===== src/rtl/i2c_arb_pkg.sv =====
// Shared types for the I2C requester arbiter.
// FSM states, response codes and width helpers.
package i2c_arb_pkg;

  typedef enum logic [2:0] {
    ST_IDLE,
    ST_GRANT,
    ST_LAUNCH,
    ST_WAIT_DONE,
    ST_RESPOND,
    ST_HOLDOFF
  } arb_state_t;

  typedef enum logic [1:0] {
    ERR_OK      = 2'd0,
    ERR_NACK    = 2'd1,
    ERR_TIMEOUT = 2'd2
  } rsp_err_t;

  localparam int DEF_DATA_WIDTH = 8;
  localparam int DEF_REQ_NUM    = 4;
  localparam int ADDR_WIDTH     = DEF_DATA_WIDTH - 1;
  localparam int ID_WIDTH       = $clog2(DEF_REQ_NUM);

  function automatic int addr_w(input int dw);
    return dw - 1;
  endfunction

  function automatic int id_w(input int n);
    return (n < 2) ? 1 : $clog2(n);
  endfunction

endpackage


===== src/rtl/i2c_rr_pick.sv =====
// Round-robin picker: first set request after `last`,
// scanning upward with wrap.
module i2c_rr_pick
  import i2c_arb_pkg::*;
#(
  parameter  int REQ_NUM = DEF_REQ_NUM,
  localparam int IW      = id_w(REQ_NUM)
) (
  input  logic [REQ_NUM-1:0] req,
  input  logic [IW-1:0]      last,
  output logic               any,
  output logic [IW-1:0]      idx
);

  logic [IW-1:0] k;

  // Walk from farthest to nearest so the nearest hit wins.
  always_comb begin
    any = |req;
    idx = last;
    k   = last;
    for (int i = REQ_NUM; i >= 1; i--) begin
      k = IW'((int'(last) + i) % REQ_NUM);
      if (req[k]) idx = k;
    end
  end

endmodule


===== src/rtl/i2c_req_arbiter.sv =====
// Round-robin share of one byte-level I2C master engine,
// with completion timeout and bus-free holdoff.
module i2c_req_arbiter
  import i2c_arb_pkg::*;
#(
  parameter  int REQ_NUM     = DEF_REQ_NUM,
  parameter  int PRESC_WIDTH = 16,
  parameter  int DATA_WIDTH  = DEF_DATA_WIDTH,
  parameter  int TMO_WIDTH   = 20,
  localparam int AW          = addr_w(DATA_WIDTH),
  localparam int IW          = id_w(REQ_NUM)
) (
  input  logic                    clk_i,
  input  logic                    s_rst_i,
  input  logic [PRESC_WIDTH-1:0]  prescale_i,
  input  logic [TMO_WIDTH-1:0]    timeout_i,
  input  logic [REQ_NUM-1:0]      req_valid_i,
  output logic [REQ_NUM-1:0]      req_ready_o,
  input  logic [REQ_NUM*AW-1:0]   req_addr_i,
  input  logic [REQ_NUM-1:0]      req_dir_i,
  input  logic [REQ_NUM*DATA_WIDTH-1:0] req_data_i,
  output logic                    rsp_valid_o,
  input  logic                    rsp_ready_i,
  output logic [IW-1:0]           rsp_id_o,
  output logic [DATA_WIDTH-1:0]   rsp_data_o,
  output logic [1:0]              rsp_err_o,
  output logic                    m_en_o,
  output logic                    m_write_o,
  output logic                    m_stop_o,
  output logic                    m_dir_o,
  output logic [AW-1:0]           m_slave_addr_o,
  output logic [DATA_WIDTH-1:0]   m_data_o,
  output logic [PRESC_WIDTH-1:0]  m_prescale_o,
  input  logic                    m_done_i,
  input  logic                    m_nack_i,
  input  logic [DATA_WIDTH-1:0]   m_rdata_i
);

  arb_state_t           state;
  logic [IW-1:0]        last;
  logic [IW-1:0]        pick_idx;
  logic                 pick_any;
  logic [TMO_WIDTH-1:0] tmo_cnt;
  logic [PRESC_WIDTH-1:0] hold_cnt;
  logic                 tmo_hit;

  i2c_rr_pick #(.REQ_NUM(REQ_NUM)) u_pick (
    .req  (req_valid_i),
    .last (last),
    .any  (pick_any),
    .idx  (pick_idx)
  );

  always_comb begin
    req_ready_o = '0;
    if (state == ST_GRANT && pick_any)
      req_ready_o[pick_idx] = 1'b1;
  end

  assign tmo_hit = (timeout_i != '0) &&
    (tmo_cnt == timeout_i - TMO_WIDTH'(1));

  always_ff @(posedge clk_i) begin
    if (s_rst_i) begin
      state          <= ST_IDLE;
      last           <= IW'(REQ_NUM - 1);
      tmo_cnt        <= '0;
      hold_cnt       <= '0;
      rsp_valid_o    <= 1'b0;
      rsp_id_o       <= '0;
      rsp_data_o     <= '0;
      rsp_err_o      <= '0;
      m_en_o         <= 1'b0;
      m_write_o      <= 1'b0;
      m_stop_o       <= 1'b0;
      m_dir_o        <= 1'b0;
      m_slave_addr_o <= '0;
      m_data_o       <= '0;
      m_prescale_o   <= '0;
    end else begin
      unique case (state)
        ST_IDLE: begin
          if (|req_valid_i) state <= ST_GRANT;
        end
        // Fields go straight onto the engine so m_en rises in LAUNCH.
        ST_GRANT: begin
          if (pick_any) begin
            last           <= pick_idx;
            m_slave_addr_o <= req_addr_i[int'(pick_idx)*AW +: AW];
            m_data_o       <= req_data_i[int'(pick_idx)*DATA_WIDTH +: DATA_WIDTH];
            m_dir_o        <= req_dir_i[pick_idx];
            m_prescale_o   <= prescale_i;
            m_en_o         <= 1'b1;
            m_write_o      <= 1'b1;
            m_stop_o       <= 1'b1;
            state          <= ST_LAUNCH;
          end else begin
            state <= ST_IDLE;
          end
        end
        ST_LAUNCH: begin
          tmo_cnt <= '0;
          state   <= ST_WAIT_DONE;
        end
        ST_WAIT_DONE: begin
          if (tmo_cnt != '1) tmo_cnt <= tmo_cnt + TMO_WIDTH'(1);
          if (m_done_i || tmo_hit) begin
            rsp_valid_o <= 1'b1;
            rsp_id_o    <= last;
            m_en_o      <= 1'b0;
            m_write_o   <= 1'b0;
            m_stop_o    <= 1'b0;
            state       <= ST_RESPOND;
            if (m_done_i) begin
              rsp_data_o <= (m_dir_o && !m_nack_i) ? m_rdata_i : '0;
              rsp_err_o  <= m_nack_i ? ERR_NACK : ERR_OK;
            end else begin
              rsp_data_o <= '0;
              rsp_err_o  <= ERR_TIMEOUT;
            end
          end
        end
        ST_RESPOND: begin
          if (rsp_ready_i) begin
            rsp_valid_o <= 1'b0;
            hold_cnt    <= (m_prescale_o == '0) ?
              PRESC_WIDTH'(1) : m_prescale_o;
            state       <= ST_HOLDOFF;
          end
        end
        ST_HOLDOFF: begin
          if (hold_cnt <= PRESC_WIDTH'(1)) state <= ST_IDLE;
          else hold_cnt <= hold_cnt - PRESC_WIDTH'(1);
        end
        default: state <= ST_IDLE;
      endcase
    end
  end

endmodule


===== config.mk =====
export PLATFORM = asap7
export DESIGN_NAME = i2c_req_arbiter
export DESIGN_NICKNAME = d
export VERILOG_FILES = /design/src/rtl/i2c_arb_pkg.sv /design/src/rtl/i2c_rr_pick.sv /design/src/rtl/i2c_req_arbiter.sv
export SDC_FILE = /design/constraint.sdc
export NUM_CORES = 1
export LEC_CHECK = 0
export BUFFER_PORTS_ARGS = -buffer_cell BUFx2_ASAP7_75t_R
export CAP_MARGIN = 0
export CORE_MARGIN = 2
export CORE_UTILIZATION = 55
export CORNER = WC
export CTS_CLUSTER_DIAMETER = 50
export DETAILED_ROUTE_END_ITERATION = 7
export PLACE_DENSITY = 0.83
export SLEW_MARGIN = 15
export SYNTH_ARGS = -nofsm -noshare
export SYNTH_HDL_FRONTEND = slang
export SYNTH_HIERARCHICAL = 1
export SYNTH_MINIMUM_KEEP_SIZE = 0
export SYNTH_SLANG_ARGS = --single-unit
export TNS_END_PERCENT = 20

===== constraint.sdc =====
# times in ps, capacitances in fF
create_clock -name clk_i -period 690 [get_ports clk_i]
set_input_delay 69 -clock clk_i [delete_from_list [all_inputs] [get_ports clk_i]]
set_output_delay 69 -clock clk_i [all_outputs]
set_load 0.5 [all_outputs]

==> results of run 1 <==
-- per-layer routing --
layer,vias to the layer above,global-route usage
M6,0,0
M1,2694,-
M3,443,0.1604
M5,0,0.03407
M7,-,0
M4,99,0.06139
M2,3496,0.1655
-- final timing paths --
check	from	endpoint	slack, ps
max	last[1]	req_ready_o[1]	56
min	m_rdata_i[6]	rsp_data_o[6]	25
max reg2reg	tmo_cnt[1]	tmo_cnt[15]	75
min reg2reg	tmo_cnt[19]	tmo_cnt[19]	87
-- what timing repair did --
item | CTS | global route
hold buffers | 8 | 0
setup buffers | 0 | 0
hold endpoints to repair | 8 | 0
-- layout make-up --
type / instances / area share
Clock inverter: 2 / 0.001828
Clock buffer: 14 / 0.02087
Tap cell: 90 / 0.02742
Timing Repair Buffer: 190 / 0.1456
Multi-Input combinational cell: 441 / 0.4855
Inverter: 117 / 0.05377
Sequential cell: 87 / 0.2650
-- power by group through the flow --
stage	Clock (mW)	Combinational, mW	Sequential [mW]
floorplan	0	0.0648	0.135
global placement	0	0.0801	0.136
detailed placement	0	0.0811	0.136
CTS	0.0855	0.0820	0.131
global route	0.0897	0.0860	0.131
finish	0.0848	0.0817	0.131
-- state kept, by name, summed over array words and instances, names as in the netlist, 3 cells and up --
name,cells
tmo_cnt,20
hold_cnt,16
m_prescale_o,16
m_data_o,8
rsp_data_o,8
m_slave_addr_o,7
state,3
-- synth_stat cells --
library cell,n
AO222x2,1
OAI21x1,29
OR4x1,21
OA22x2,1
OR2x2,24
AO21x1,35
AND4x1,11
BUFx6f,2
INVx1,116
OR5x1,4
AND5x1,7
AOI21x1,23
BUFx2,80
AO22x1,1
NOR2x1,15
AO221x1,3
AO32x1,12
XNOR2x2,14
INVx2,1
NAND2x2,1
OA21x2,24
XOR2x2,13
BUFx3,7
AND3x2,1
OR3x1,24
AND2x2,12
AND3x1,25
OAI22x1,5
OA211x2,75
NAND2x1,60
DFFHQNx1,87
-- layout by cell type (no fill, tap or decap), types with 13 or more instances in the layout --
cell	synthesis	layout
AND3x1	25	25
OA211x2	75	75
XOR2x2	13	13
NOR2x1	15	15
OR3x1	24	24
AOI21x1	23	23
DFFHQNx1	87	87
OA21x2	24	24
OAI21x1	29	29
XNOR2x2	14	14
NAND2x1	60	60
OR2x2	24	24
BUFx2	80	188
OR4x1	21	21
AO21x1	35	35
INVx1	116	115
-- worst register-to-register path, stage delays in order, from the launching register on --
cell and delay, ps:
DFFHQNx1 119, OR4x1 95, OR5x1 105, OR4x1 77, OAI21x1 37, OR4x1 45
OR2x2 44, OR3x1 36, AND3x1 39
-- cells by family after synthesis --
logic type      count (synthesis)  share of synthesized area
flops                          87                     0.3031
xor+xnor                       27                    0.05173
buf+inv                       206                     0.1418
simple gates                  205                     0.2245
compound gates                209                     0.2789
-- per-stage QoR --
stage               hold slack, ps  total power [mW]  utilization  setup slack, ps
CTS                          22.09            0.2983       0.6427            53.47
global route                 17.04            0.3067       0.6427            24.38
detailed placement           88.00            0.2169       0.6242            17.71
floorplan                    83.28            0.1995            -            69.30
global placement             86.51            0.2157       0.6242            26.26
finish                       24.72            0.2973       0.6427            56.48
==> out/metrics.csv, run 1 <==
metric,value,unit
status,"finished, final reports clean",
share of cells above drive strength 1,0.4395,
Switching Share,0.2768,
post-CTS sizing,0,
core area,148.9,um2
clock power share,0.285,
final clock skew,7.802,ps
worst reg2reg path depth,8,
antenna cells,0,
multi-input logic area,46.47,um2
Die X,16.34,um
vias post-DR,6732,
crit path DAT,565,ps
Crit-path slowest cell,AO222x2,
CP top delay family,buffers and inverters,
largest area contributor in the netlist,DFFHQNx1,
M3 WL,872,um
critical path class,flip-flop to output port,
"top cells by area, synth","DFFHQNx1 30%, OA211x2 10%, BUFx2 7.0%",
highest routed layer,M5,
"Largest stage delay, worst path",94,ps
design area,95.72,um2
critical path required time,621,ps
Finished Layout Cells,941,
synthesized instance count,734,
Power Density,3106,nW/um2
M2 wire length,671,um
Avg Vias per Cell,7.154,
final antenna-violating net count,0,
grt ovf,0,
Final HPWL DP,1554,um
drc violations,0,
final hold violations,0,
Rows,45,
register area share after synthesis,0.3031,
crit path capture type,output port,
global-route wire length before repair,3009,um
Tcrit/Tclk final,0.9181,
worst skew pair latency,97,ps
Pins Over Slew Limit,0,
Max Cap Viol,0,
"Min Clock Period, post-route",633.5,ps
root buffer cell,BUFx4,
I/O pin total,169,
Max clock buf depth,2,
critical-path cell list,"INVx1, AO22x1, AO222x2, BUFx3, AND3x1, BUFx2",
FF+latch area,25.37,um2
Reg power frac,0.440,
post-DR wirelength/cell,2.064,um
Avg Synthesized Cell Area,0.1140,um2
"Cell Area, Synth",83.70,um2
placed instance area,92.96,um2
drt initial violations,111,
Layout area overhead,14.35,%
"Net Count, Synth",851,
Die H,16.34,um
hold path cells,3,
RSZ-0062 raised after global routing,no,
count of different cell masters after synthesis,31,
Setup TNS,0,ps
# port buffers,168,
critical path depth,6,
CTS Buf Count,9,
GP Congestion,0.5940,
share of the synthesized area in the top cell type,0.3031,
Sw Pwr,82.30,uW
fin nets,963,
Total GRT Usage,0.08560,
largest net degree at the start of global routing,31,
CTS H-tree depth,3,
synthesis warning total,33,
CP Max Fanout,22,
Synth Register Bits,87,
WP buf/inv,3,
Hold Path Class,primary input to flip-flop,
Pre-antenna DRT Iters,4,
vias in the first global route,6328,
worst-margin pin slew,228.8,ps
Worst-path clk slew,41,ps
M4 Routed Length,287,um
Initial Util,0.5620,
Comb power frac,0.275,
Slew HR,0.2850,
final setup fails,0,
fillers,769,
total wire length,1942,um
Worst Setup Start Kind,flip-flop,
LEAKAGE,1192,nW
Worst IR Drop VDD,0.001197,V
P_int,213.8,uW
Cells after DPL,917,
TritonCTS clock tree,built,
Die Area,266.9,um2
Max Freq,1578,MHz
clock sinks,87,
Note: power is estimated with default switching activity, not from simulation.
==> run 2, diff against run 1 <==
--- a/config.mk
+++ b/config.mk
@@ -12,8 +12,9 @@
 export CORNER = WC
 export CTS_CLUSTER_DIAMETER = 50
 export DETAILED_ROUTE_END_ITERATION = 7
+export GPL_TIMING_DRIVEN = 0
 export PLACE_DENSITY = 0.83
-export SLEW_MARGIN = 15
+export SLEW_MARGIN = 40
 export SYNTH_ARGS = -nofsm -noshare
 export SYNTH_HDL_FRONTEND = slang
 export SYNTH_HIERARCHICAL = 1
==> out/metrics.csv, run 2 (synthesized netlist as in run 1, its figures left out) <==
metric,value,unit,change
Die Area,266.9,um2,unchanged
max reg flops,20,,unchanged
clock power share,0.289,,+0.004
grt peak-use layer,M2,,
TritonCTS clock tree,built,,
Pins Over Slew Limit,0,,unchanged
Worst Setup Start Kind,flip-flop,,
CP most frequent cell,BUFx2,,
core area,148.9,um2,unchanged
largest net degree at the start of global routing,15,,-52%
WP buf/inv,4,,+1
# port buffers,167,,-0.60%
post-DR wirelength/cell,1.998,um,-3.2%
top flop regs,"tmo_cnt: 20 flops, hold_cnt: 16 flops, m_prescale_o: 16 flops",,
share of cells above drive strength 1,0.4798,,+0.04034
Comb power frac,0.291,,+0.016
Total GRT Usage,0.09001,,+0.004415
crit path DAT,582,ps,+18 ps
hold_sp,m_rdata_i[5],,
CP top delay family,buffers and inverters,,
hold endpoint,rsp_data_o[5],,
Reg power frac,0.419,,-0.021
Power Density,3082,nW/um2,-0.75%
M2 GRT Util,0.1715,,+0.006075
final setup fails,0,,unchanged
worst reg2reg path depth,8,,unchanged
drc violations,0,,unchanged
critical-path cell list,"INVx1, NAND2x2, OAI21x1, AO222x2, BUFx2, BUFx2, OR2x2, NOR2x1, BUFx2",,
Layout area overhead,20.47,%,
grt ovf,0,,unchanged
final antenna-violating net count,0,,unchanged
critical path depth,9,,+3
vias post-DR,7007,,+4.1%
Tcrit/Tclk final,0.9439,,+0.02572
I/O pin total,169,,unchanged
Rows,45,,unchanged
critical path class,flip-flop to output port,,
Worst-path clk slew,41,ps,about the same
most frequent cells in the layout,"249 x BUFx2, 115 x INVx1, 87 x DFFHQNx1",,
crit path capture type,output port,,
FF+latch area,25.37,um2,unchanged
critical path required time,621,ps,about the same
worst-margin pin slew,110.0,ps,-118.8 ps
drt initial violations,185,,+67%
P_int,224.1,uW,+4.8%
total wire length,2012,um,+3.6%
post-layout util,0.6770,,+0.03436
final hold violations,0,,unchanged
CTS Buf Count,9,,unchanged
RR Endpoint,tmo_cnt[15],,
vias in the first global route,6423,,+1.5%
Cells after DPL,991,,+8.1%
Die X,16.34,um,unchanged
antenna cells,0,,unchanged
Slew HR,0.6562,,+0.3712
clock sinks,87,,unchanged
Die H,16.34,um,unchanged
"Largest stage delay, worst path",90,ps,-3 ps
worst r2r src,tmo_cnt[1],,
R2R Setup Slk,75,ps,about the same
fillers,860,,+12%
status,"finished, final reports clean",,
LEAKAGE,1317,nW,+11%
CP Max Fanout,10,,-55%
CTS H-tree depth,3,,unchanged
hold path cells,3,,unchanged
Max Freq,1535,MHz,-2.7%
postcts setup bufs,0,,unchanged
worst skew pair latency,96,ps,about the same
Switching Share,0.2746,,-0.002223
global-route wire length before repair,3088,um,+2.6%
fin nets,1029,,+6.9%
RSZ-0062 raised after global routing,no,,
M3 Use GR,0.1686,,+0.008257
Worst IR Drop VDD,0.001294,V,+8.1%
Hold Path Class,primary input to flip-flop,,
Sw Pwr,85.36,uW,+3.7%
M4 usage,0.06642,,+0.005030
Max clock buf depth,2,,unchanged
Finished Layout Cells,1007,,+7.0%
root buffer cell,BUFx4,,
Pre-antenna DRT Iters,4,,unchanged
final clock skew,6.469,ps,-1.332 ps
GP Congestion,0.5893,,-0.79%
Avg Vias per Cell,6.958,,-2.7%
Top reg by flops,tmo_cnt,,
Crit-path slowest cell,DFFHQNx1,,
Setup TNS,0,ps,unchanged
Max Cap Viol,0,,unchanged
Final HPWL DP,1648,um,+6.0%
most common library cell in the layout ignoring fill and taps,BUFx2,,
Initial Util,0.5620,,unchanged
"Min Clock Period, post-route",651.3,ps,+17.75 ps
multi-input logic area,46.47,um2,unchanged
## run 2: power groups by stage
stage          registers, mW  clock network (mW)  logic (mW)
6_report               0.130              0.0899      0.0906
5_1_grt                0.131              0.0938      0.0952
4_1_cts                0.130              0.0904      0.0907
3_5_place_dp           0.135                   0      0.0904
3_3_place_gp           0.135                   0      0.0901
2_1_floorplan          0.135                   0      0.0648
## run 2: timing repair
item / 4_1_cts / 5_1_grt
hold buffers: 0 / 0
hold endpoints to repair: 0 / 0
resized for setup: 0 / 1
endpoints found under the setup margin: 0 / 1
## run 2: layout make-up
type	instances	share of cell area
Sequential cell	87	0.2516
Clock buffer	14	0.02126
Tap cell	90	0.02603
Buffer	89	0.06680
Clock inverter	2	0.001735
Multi-Input combinational cell	441	0.4608
Timing Repair Buffer	167	0.1207
Inverter	117	0.05104
## run 2: metrics by stage
step / worst slack (ps) / hold slack, ps / instance area [um2] / total power [mW]
2_1_floorplan: 69.30 / 83.28 / 83.70 / 0.1995
3_3_place_gp: -1.045 / 88.64 / 98.50 / 0.2253
3_5_place_dp: -0.4643 / 92.20 / 98.50 / 0.2257
4_1_cts: 36.29 / 18.70 / 100.8 / 0.3114
5_1_grt: 8.699 / 14.59 / 100.8 / 0.3197
6_report: 38.74 / 22.31 / 100.8 / 0.3108
## run 2: layer usage
| layer | up-vias | routed length, um |
|---|---|---|
| M1 | 2826 | - |
| M2 | 3641 | 683 |
| M3 | 443 | 893 |
| M4 | 95 | 314 |
| M5 | 2 | 117 |
| M6 | 0 | 2 |
| M7 | - | 0 |
## run 2: how the worst max path moves through the flow
stage                  from             end  slack, ps
5_1_grt             last[1]  req_ready_o[0]          9
3_5_place_dp   timeout_i[0]    rsp_err_o[1]       -0.5
2_1_floorplan  timeout_i[2]    rsp_err_o[1]         69
6_report            last[1]  req_ready_o[2]         39
4_1_cts             last[1]  req_ready_o[1]         36
3_3_place_gp   timeout_i[0]    rsp_err_o[1]         -1
## run 2: worst min-delay path: stages
cell	delay, ps
BUFx2	22
AO32x1	28
BUFx3	25
==> run 3, diff against run 2 <==
--- a/config.mk
+++ b/config.mk
@@ -5,15 +5,17 @@
 export SDC_FILE = /design/constraint.sdc
 export NUM_CORES = 1
 export LEC_CHECK = 0
+export ABC_AREA = 1
 export BUFFER_PORTS_ARGS = -buffer_cell BUFx2_ASAP7_75t_R
 export CAP_MARGIN = 0
 export CORE_MARGIN = 2
-export CORE_UTILIZATION = 55
+export CORE_UTILIZATION = 57
 export CORNER = WC
+export CTS_BUF_LIST = BUFx8_ASAP7_75t_R
 export CTS_CLUSTER_DIAMETER = 50
 export DETAILED_ROUTE_END_ITERATION = 7
 export GPL_TIMING_DRIVEN = 0
-export PLACE_DENSITY = 0.83
+export PLACE_DENSITY = 0.84
 export SLEW_MARGIN = 40
 export SYNTH_ARGS = -nofsm -noshare
 export SYNTH_HDL_FRONTEND = slang
==> out/metrics.csv, run 3 <==
metric,value,unit,change
critical path required time,621,ps,about the same
Max Cap Viol,0,,unchanged
"top cells by area, synth","DFFHQNx1 27%, OA21x2 13%, AOI21x1 7.8%",,
adder-cell share of the synthesized area,0,,unchanged
Final HPWL DP,1825,um,+11%
critical-path cell list,"INVx2, BUFx12f, XOR2x1, OAI21x1, NAND2x2, AOI21x1, XOR2x1, BUFx2, INVx2, BUFx3, AND3x1, BUFx2",,
# port buffers,167,,unchanged
Finished Layout Cells,1084,,+7.6%
grt peak-use layer,M2,,
XOR/XNOR share of the synthesized area,0.04027,,-0.01146
I/O pin total,169,,unchanged
Most used DFF post-synth,DFFHQNx1,,
register area share after synthesis,0.2737,,-0.02937
"Largest stage delay, worst path",82,ps,-8 ps
drt initial violations,104,,-44%
CTS Buf Count,9,,unchanged
top flop regs,"tmo_cnt: 20 flops, hold_cnt: 16 flops, m_prescale_o: 16 flops",,
Rows,46,,+2.2%
global-route wire length before repair,3455,um,+12%
drc violations,0,,unchanged
Pre-antenna DRT Iters,4,,unchanged
TritonCTS clock tree,built,,
Pins Over Slew Limit,0,,unchanged
design area,110.3,um2,+9.3%
post-layout util,0.6995,,+0.02249
largest net degree at the start of global routing,17,,+2
Tot Pwr,499.4,uW,+61%
share of the synthesized area in the top cell type,0.2737,,-0.02937
fin nets,1104,,+7.3%
"Min Clock Period, post-route",658.7,ps,+7.428 ps
final antenna-violating net count,0,,unchanged
Crit. Startpoint,last[0],,
max reg flops,20,,unchanged
share of cells above drive strength 1,0.4304,,-0.04938
root buffer cell,BUFx8,,
final worst slack,31.31,ps,-7.428 ps
Top reg by flops,tmo_cnt,,
Power Density,4530,nW/um2,+47%
GP Congestion,0.5930,,+0.63%
CTS H-tree depth,3,,unchanged
final hold violations,0,,unchanged
grt ovf,0,,unchanged
worst-margin pin slew,108.2,ps,-1.835 ps
Commonest cells post-synth,"121 x OA21x2, 116 x INVx1, 87 x DFFHQNx1",,
Die Area,280.6,um2,+5.1%
count of different cell masters after synthesis,42,,+35%
Slew HR,0.6620,,+0.005735
Die X,16.75,um,+2.5%
Setup TNS,0,ps,unchanged
most frequent cells in the layout,"203 x BUFx2, 121 x OA21x2, 113 x INVx1",,
final clock skew,4.820,ps,-1.649 ps
vias post-DR,7428,,+6.0%
post-DR wirelength/cell,2.013,um,+0.75%
"Cell Area, Synth",92.69,um2,+11%
compound-gate portion of the synthesized area,0.3305,,+0.05163
Layout area overhead,18.96,%,
Initial Util,0.5881,,+0.02605
CP Max Fanout,10,,unchanged
Avg Synthesized Cell Area,0.1146,um2,+0.46%
"Net Count, Synth",926,,+8.8%
crit path capture type,output port,,
total wire length,2182,um,+8.4%
M3 Use GR,0.1777,,+0.009032
Cells after DPL,1068,,+7.8%
LEAKAGE,1403,nW,+6.6%
post-place setup slack,72.76,ps,+73.23 ps
"count leader, synth",OA21x2,,
Worst Setup Start Kind,flip-flop,,
Max Freq,1518,MHz,-1.1%
clock sinks,87,,unchanged
Hold Path Class,primary input to flip-flop,,
largest area contributor in the netlist,DFFHQNx1,,
hold_sp,prescale_i[10],,
final hold slack,23.62,ps,+1.313 ps
worst skew pair latency,79,ps,-17 ps
Max clock buf depth,2,,unchanged
Die H,16.75,um,+2.5%
Total GRT Usage,0.09386,,+0.003842
synthesis warning total,33,,unchanged
RSZ-0062 raised after global routing,no,,
critical path class,flip-flop to output port,,
final setup fails,0,,unchanged
combinational family with the most area after synthesis,compound AO/OA/AOI/OAI gates,,
Synth Register Bits,87,,unchanged
Avg Vias per Cell,6.852,,-1.5%
M4 usage,0.06991,,+0.003492
synthesized instance count,809,,+10%
most common library cell in the layout ignoring fill and taps,BUFx2,,
fraction of registers with async set/reset,0,,unchanged
crit path DAT,590,ps,+7 ps
Worst IR Drop VDD,0.001661,V,+28%
vias in the first global route,7035,,+9.5%
Crit-path slowest cell,DFFHQNx1,,
worst r2r src,state[0],,
Simple-Gate Fraction of Synth Area,0.2583,,+0.03377
Tcrit/Tclk final,0.9546,,+0.01077
placed instance area,107.5,um2,+9.2%
M2 GRT Util,0.1832,,+0.01163
Worst-path clk slew,29,ps,-12 ps
antenna cells,0,,unchanged
core area,157.6,um2,+5.8%
Post-CTS Hold Buffers,0,,unchanged
status,"finished, final reports clean",,
## run 3: cell count changes in the layout (fill, tap and decap cells not counted), sizes merged, moves of 20 or more
cell,change
AO21,+22
OR2,-21
OA21,+97
AOI21,+39
NOR2,+69
BUF,-50
OR4,-20
OA211,-71
## run 3: path summary, 6_finish.rpt
check | end | slack, ps | cells past startpoint
min | m_prescale_o[10] | 24 | 2
max | req_ready_o[2] | 31 | 12
min reg2reg | rsp_data_o[1] | 77 | 1
max reg2reg | hold_cnt[0] | 59 | 10
## run 3: logic make-up after synthesis
logic type | count (synthesis)
AND/OR/NAND/NOR | 248
buffers and inverters | 164
XOR/XNOR | 23
AO/OA/AOI/OAI | 287
flip-flops | 87
## run 3: cell type report
type / instances / area (um2)
multi-input cells: 558 / 58.31
clock inverters: 7 / 1.079
flip-flops and latches: 87 / 25.37
inverters: 120 / 5.395
clock buffers: 9 / 1.575
repair buffers: 167 / 12.17
fillers: 924 / 47.36
well taps: 92 / 2.683
plain buffers: 44 / 3.674
## run 3: layer usage
metal	up-vias	wire length (um)
M1	3012	-
M2	3869	757
M3	471	973
M5	0	86
M4	76	365
M6	0	0
M7	-	0
## run 3: worst max-delay path, delay by kind of cell (launching register included)
family | cells | cell delay, ps
xor+xnor | 2 | 81
simple gates | 2 | 70
buf+inv | 6 | 217
compound gates | 2 | 56
flops | 1 | 82
## run 3: where the power goes
part	internal, mW	switching (mW)	total, mW
sequential	0.139	0.00850	0.148
combinational	0.136	0.129	0.265
clock	0.0395	0.0463	0.0858
## run 3: what timing repair did
action / 4_1_cts / 5_1_grt
setup buffers: 0 / 0
resized for setup: 2 / 2
endpoints found under the setup margin: 2 / 2
cloned: 0 / 0
